[src/rtl/bus_arbiter.sv]
// bus_arbiter
//   Round-robin owner arbitration for the shared system bus. One master owns
//   the bus for exactly one transaction (begin .. end/error). After every
//   ownership period the grant is held at zero for one turnaround cycle.
//
//   Optional feature macro: BUS_ARBITER_WATCHDOG_EN
//     defined   - a grant that sees no begin_transactionIN within
//                 GRANT_TIMEOUT cycles is revoked and timeout_pulse fires.
//     undefined - no watchdog counter; timeout_pulse is tied low.
//
// Parameters:
//   NUM_MASTERS    number of requesters (2..16)
//   GRANT_TIMEOUT  watchdog limit in cycles (watchdog build only)
//
// Ports:
//   clock                rising-edge system clock
//   reset                asynchronous active-high reset
//   request              per-master level request
//   grant                one-hot or zero owner vector (registered)
//   grant_id             index of the current owner, valid while grant != 0
//   begin_transactionIN  begin pulse from the owner
//   end_transactionIN    end pulse from slave or owner
//   errorIN              bus error pulse (terminates like an end)
//   bus_idle             high while the arbiter is idle (registered)
//   timeout_pulse        one-cycle pulse when the watchdog revokes a grant
module bus_arbiter #(
  parameter int unsigned NUM_MASTERS   = 4,
  parameter int unsigned GRANT_TIMEOUT = 16
) (
  input  logic                   clock,
  input  logic                   reset,
  input  logic [NUM_MASTERS-1:0] request,
  output logic [NUM_MASTERS-1:0] grant,
  output logic [3:0]             grant_id,
  input  logic                   begin_transactionIN,
  input  logic                   end_transactionIN,
  input  logic                   errorIN,
  output logic                   bus_idle,
  output logic                   timeout_pulse
);

  if (NUM_MASTERS < 2 || NUM_MASTERS > 16 || GRANT_TIMEOUT < 1) begin : g_param_check
    $error("bus_arbiter: NUM_MASTERS must be 2..16 and GRANT_TIMEOUT at least 1");
  end

  typedef enum logic [1:0] {
    ST_IDLE,
    ST_GRANTED,
    ST_ACTIVE,
    ST_RELEASE
  } state_e;

  state_e                 state_q, state_d;
  logic [NUM_MASTERS-1:0] grant_q, grant_d;
  logic [3:0]             grant_id_q, grant_id_d;
  logic [3:0]             last_id_q, last_id_d;
  logic                   bus_idle_q, bus_idle_d;

`ifdef BUS_ARBITER_WATCHDOG_EN
  localparam int unsigned WD_W = ($clog2(GRANT_TIMEOUT + 1) > 5) ?
                                 $clog2(GRANT_TIMEOUT + 1) : 5;
  logic [WD_W-1:0] wd_cnt_q, wd_cnt_d;
  logic            timeout_q, timeout_d;
`endif

  // Round-robin search. Requests are zero-padded to 16 bits so any 4-bit
  // index is legal; padded (out-of-range) positions can never win.
  logic [15:0]            req_ext;
  logic                   rr_found;
  logic [3:0]             rr_idx;
  logic [4:0]             rr_sum;
  logic [NUM_MASTERS-1:0] rr_grant;

  always_comb begin : rr_search
    req_ext  = 16'(request);
    rr_found = 1'b0;
    rr_idx   = '0;
    rr_sum   = '0;
    // Candidates in priority order: last_id+1, last_id+2, ... wrapping mod N.
    for (int unsigned i = 0; i < NUM_MASTERS; i++) begin
      rr_sum = {1'b0, last_id_q} + 5'(i) + 5'd1;
      if (rr_sum >= 5'(NUM_MASTERS)) begin
        rr_sum = rr_sum - 5'(NUM_MASTERS);
      end
      if (!rr_found && req_ext[rr_sum[3:0]]) begin
        rr_found = 1'b1;
        rr_idx   = rr_sum[3:0];
      end
    end
    rr_grant = NUM_MASTERS'(1) << rr_idx;
  end

  always_comb begin : next_state
    state_d    = state_q;
    grant_d    = grant_q;
    grant_id_d = grant_id_q;
    last_id_d  = last_id_q;
`ifdef BUS_ARBITER_WATCHDOG_EN
    wd_cnt_d   = wd_cnt_q;
    timeout_d  = 1'b0;
`endif
    unique case (state_q)
      ST_IDLE: begin
        if (rr_found) begin
          state_d    = ST_GRANTED;
          grant_d    = rr_grant;
          grant_id_d = rr_idx;
          last_id_d  = rr_idx;
`ifdef BUS_ARBITER_WATCHDOG_EN
          wd_cnt_d   = '0;
`endif
        end
      end
      ST_GRANTED: begin
        // begin wins over a simultaneous end, withdrawal and timeout
        if (begin_transactionIN) begin
          state_d = ST_ACTIVE;
        end else if (!req_ext[grant_id_q]) begin
          state_d = ST_RELEASE;
          grant_d = '0;
        end
`ifdef BUS_ARBITER_WATCHDOG_EN
        else if (wd_cnt_q == WD_W'(GRANT_TIMEOUT - 1)) begin
          state_d   = ST_RELEASE;
          grant_d   = '0;
          timeout_d = 1'b1;
        end else begin
          wd_cnt_d = wd_cnt_q + 1'b1;
        end
`endif
      end
      ST_ACTIVE: begin
        if (end_transactionIN || errorIN) begin
          state_d = ST_RELEASE;
          grant_d = '0;
        end
      end
      ST_RELEASE: begin
        state_d = ST_IDLE;
      end
      default: begin
        state_d = ST_IDLE;
        grant_d = '0;
      end
    endcase
    bus_idle_d = (state_d == ST_IDLE);
  end

  always_ff @(posedge clock or posedge reset) begin
    if (reset) begin
      state_q    <= ST_IDLE;
      grant_q    <= '0;
      grant_id_q <= '0;
      last_id_q  <= 4'(NUM_MASTERS - 1);
      bus_idle_q <= 1'b1;
`ifdef BUS_ARBITER_WATCHDOG_EN
      wd_cnt_q   <= '0;
      timeout_q  <= 1'b0;
`endif
    end else begin
      state_q    <= state_d;
      grant_q    <= grant_d;
      grant_id_q <= grant_id_d;
      last_id_q  <= last_id_d;
      bus_idle_q <= bus_idle_d;
`ifdef BUS_ARBITER_WATCHDOG_EN
      wd_cnt_q   <= wd_cnt_d;
      timeout_q  <= timeout_d;
`endif
    end
  end

  assign grant    = grant_q;
  assign grant_id = grant_id_q;
  assign bus_idle = bus_idle_q;
`ifdef BUS_ARBITER_WATCHDOG_EN
  assign timeout_pulse = timeout_q;
`else
  assign timeout_pulse = 1'b0;
`endif

endmodule

[config.mk]
export PLATFORM = ihp-sg13g2
export DESIGN_NAME = bus_arbiter
export DESIGN_NICKNAME = d
export VERILOG_FILES = /design/src/rtl/bus_arbiter.sv
export SDC_FILE = /design/constraint.sdc
export NUM_CORES = 1
export LEC_CHECK = 0
export BUFFER_PORTS_ARGS = -buffer_cell sg13g2_buf_4
export CORE_AREA = 18 18 81 84
export CTS_CLUSTER_DIAMETER = 60
export CTS_CLUSTER_SIZE = 7
export DETAILED_ROUTE_END_ITERATION = 10
export DIE_AREA = 0 0 99 102
export GPL_ROUTABILITY_DRIVEN = 0
export HOLD_SLACK_MARGIN = 0.15
export PLACE_DENSITY = 0.55
export SYNTH_ARGS = -nofsm -noshare
export SYNTH_HDL_FRONTEND = slang
export SYNTH_SLANG_ARGS = --single-unit
[constraint.sdc]
create_clock -name clock -period 1.1 [get_ports clock]
set_input_delay 0.11 -clock clock [delete_from_list [all_inputs] [get_ports clock]]
set_output_delay 0.11 -clock clock [all_outputs]
set_load 0.1 [all_outputs]
# Word-level counts from Yosys, hierarchy flattened
# Cells that the tools add are included.
# word_totals
register_bits,15
output_inout_bits,10
# op_classes
add_sub_neg,10
order_cmp,9
eq_ne,7
n_shift,1
muxes,32
n_reduce_logical,12
# op_table
cell,count
$mux 4,12
$lt 4x5->1 const B,5
$bmux 1 s4,5
$ge 5x3->1 const B,4
$sub 4x3->4 const B,4
$add 5x1->5 const B,3
$pmux 4 s3,1
$add 4x2->5 const B,2
$mux 1,9
$mux 2,4
$ne 2x2->1 const B,4
$pmux 2 s4,1
$add 4x1->5 const B,1
$reduce_and 5->1,1
$eq 2x2->1 const B,2
$logic_not 2->1,2
$shl 1x4->4 const A,1
$logic_and 1x1->1,3
$logic_not 1->1,3
$reduce_bool 3->1,1
$eq 2x1->1 const B,1
$reduce_and 2->1,1
$logic_or 1x1->1,1

# Longest topological paths before layout
# logic_depth
word_depth,18
mapped_depth,5
mapped_depth_nobuf,5

# Worst setup path after synthesis
# No wires, ideal clock.
# synth_timing
path_kind,register -> register
startpoint,register grant_id_q[0] (netlist: grant_id[0])
endpoint,register grant_q[0] (netlist: grant[0])
arrival_ns,1.185
required_time_ns,0.974
setup_slack_ns,-0.211
stages_incl_launch_ff,6
n_path_buf,0
synth_period_minus_slack_ns,1.311
path_cell_list,dfrbpq_1 mux4_1 nor2_1 nand2_1 nand3_1 mux2_1
# synth_between
elab_chain_cells,4
# synth_rtl
item,line,text
from (decl),55,"logic [3:0] grant_id_q, grant_id_d;"
from (signal assigned),163,grant_id_q <= grant_id_d;
$bmux 1 s4,118,end else if (!req_ext[grant_id_q]) begin
$mux 1 (implied by the code),118,
$ne 2x2->1 (no line),-,
$reduce_and 5->1 (no line),-,
to (signal assigned),162,grant_q <= grant_d;
to (decl),54,"logic [NUM_MASTERS-1:0] grant_q, grant_d;"
# No other way between the ends. The select of a mux whose other input is x is not followed.
# A chain may end at the register's enable or synchronous reset.

# Final worst setup path
# layout_timing
startpoint,register last_id_q[1]
endpoint,register grant_q[2] (netlist: grant[2])
# layout_between
elab_chain_cells,18
elab_cells_between_ends,45
cone_classes,10 x add/sub; 4 x order compare; 1 x eq/ne; 1 x shift; 22 x mux; 7 x reduce/logical
# layout_rtl
item,line,text
from (decl),56,"logic [3:0] last_id_q, last_id_d;"
from (signal assigned),154,last_id_q <= 4'(NUM_MASTERS - 1);
from (signal assigned),164,last_id_q <= last_id_d;
"parallel branches: the longest is 18 deep, another holds $add 4x1->5",-,
# Several ways; the timed one is not identified. The select of a mux whose other input is x is not followed.

==> flow_summary.ini <==
[run_status]
status = finished clean

[power_and_ir_drop]
p_leak_nw = 169
ir_drop_mv = 4.16
finalPower_mw = 2.10
pwr_density_cell_nw_per_um2 = 1490

[cts]
clk_path_buf_depth = 2
clk_latency_ns = 0.17
cts.sinks = 11
cts_buffers = 3
cts_tree = built
cts_root_buf = buf_2
cts_setup_buffers = 0
clk_pin_slew_ns = 0.07
h-tree-depth = 1

[synth]
seq_area_frac_synth = 0.478
synthMuxAreaShare = 0.116
postSynthCellCount = 66
syn_area_per_cell_sq_um = 17.1
synthXorXnorAreaFrac = 0
synthDistinctLibCells = 25
ys_warn_count = 1
synth_compound_gate_area_share = 0.132
synthSimpleGateAreaFrac = 0.220
synth_comb_area_leader = simple AND/OR/NAND/NOR gates
ys_ff_latch = 11
synth_area_sq_um = 1130

[placed_design]
hpwl_um = 1640
portBuffers = 15

[die]
die_area_sq_um = 10100
ios = 19
core_sq_um = 4010
rows = 17
fp.dieW_um = 99
taps = 0
fp.dieH_um = 102
start_util = 0.281

[worst_setup_path]
crit_type = register to register
end_kind = register
cp-start-kind = register
crit_required_ns = 1.15
cp.arrival_ns = 1.08
critPathMaxFanout = 6

[grt]
grt_max_degree = 9
grt_pass1_vias = 553
antenna_found_initial = 0
grt_overflow = 0
grt_util_all_layers = 0.0308
grt_first_pass_wirelength_um = 3220

[sta]
drv_fanout = 0
rsz0062_at_grt = false
hold_viol = 0
setup_viol = 0
hold_slack_ns = 0.204
min_period_ns = 1.02
max_freq_mhz = 977
finalCritPeriodShare = 0.931
worst_pin_slew_ns = 0.281
max_slew_margin = 0.888
drv_slew = 0
skew_ns = 0.00187

[routing]
wl_metal3_um = 840
first_pass_iters = 4
drt-metal2-wl_um = 1180
drt_iter0_drc = 8
drc = 0
wl_metal4_um = 41
finalWirelength_um = 2060
routed-via-count = 508
wire_per_inst_um = 23.7
vias_per_cell = 5.84
antenna_left = 0

[final_layout]
areaGrowthSynthToFinish_pct = 24.9
final_common_cell = buf_4
mostFrequentLayoutCells = 15 x buf_4, 9 x dfrbpq_1, 7 x inv_1
final_nets = 97
drive_gt1_frac = 0.287
diodes = 0
post-route-util = 0.352
fill_cells = 273

[run]
max_cap_violations = 0

[worst_hold_path]
hold_path_class = input pin to async pin
what timing repair did:
item	4_1_cts	5_1_grt
resized for setup	0	1
endpoints found under the setup margin	0	4
hold buffers	0	0
layer usage:
layer   share of wire  GRT usage  vias up
Metal1              -          -      278
Metal2           0.57     0.0785      221
Metal3           0.41     0.0476        9
Metal4          0.020          0        0
Metal5              0          0        -
critical path: stages, from the launching register on:
cell	delay, ns
dfrbpq_1	0.25
mux2_2	0.21
a22oi_1	0.09
o21ai_1	0.12
nor4_2	0.13
mux2_1	0.11
sequential cells by signal, summed over array words and instances, names as in the netlist:
| signal | flops |
|---|---|
| grant | 4 |
| last_id_q | 2 |
| grant_id | 2 |
| state_q | 2 |
| bus_idle | 1 |
power by group:
group	switching [mW]	internal, mW
clock	0.0852	0.0573
sequential	0.0934	0.804
combinational	0.643	0.412
total	0.822	1.27
synth_stat cells:
library cell  instances  area share
nand4_1               1      0.0096
buf_1                 3       0.019
nand2_1               2       0.013
a21oi_1               4       0.032
and2_1                1      0.0080
dfrbpq_1             11        0.48
nand3_1               1      0.0080
a21o_1                4       0.045
mux4_1                1       0.034
nand2b_2              1       0.013
mux2_1                4       0.064
nor4_2                1       0.019
a22oi_1               1      0.0096
nand2b_1              3       0.024
o21ai_1               4       0.032
nor2b_1               3       0.024
nand3b_1              1       0.011
inv_1                 6       0.029
nor4_1                2       0.019
and3_1                2       0.023
nor2_1                5       0.032
a221oi_1              1       0.013
tielo                 1      0.0064
or2_1                 2       0.016
mux2_2                1       0.018
kinds of logic after synthesis:
kind of cell | after synthesis
AO/OA/AOI/OAI | 14
buffers and inverters | 9
flip-flops | 11
multiplexers | 6
other | 1
AND/OR/NAND/NOR | 25
final timing paths:
kind                              start           to  slack [ns]  cells after the start
setup / recovery           last_id_q[1]     grant[2]        0.08                      5
hold / removal                    reset  grant_id[1]        0.20                      2
setup reg to reg           last_id_q[1]     grant[2]        0.08                      5
hold reg to reg             grant_id[0]  grant_id[0]        0.32                      2
max in group asynchronous         reset     grant[0]        0.69                      3
min in group clock              errorIN   state_q[0]        0.21                      3
cell type report:
class	instances	area, sq um	area share
inverter	6	32.7	0.0232
timing repair buffer	18	241	0.171
clock inverter	1	5.44	0.00386
sequential	11	543	0.385
tie	3	21.8	0.0154
clock buffer	3	27.2	0.0193
multi-input combinational	45	539	0.382
stage by stage:
step	TNS, ns	instances	setup slack, ns	cell area [sq um]
5_1_grt	0	87	0.00529	1410
2_1_floorplan	-0.0971	68	-0.0243	1150
3_3_place_gp	0	84	0.0769	1370
4_1_cts	0	88	0.0484	1410
3_5_place_dp	0	84	0.0673	1370
6_report	0	87	0.0764	1410
Power figures use the tool's default switching activity.
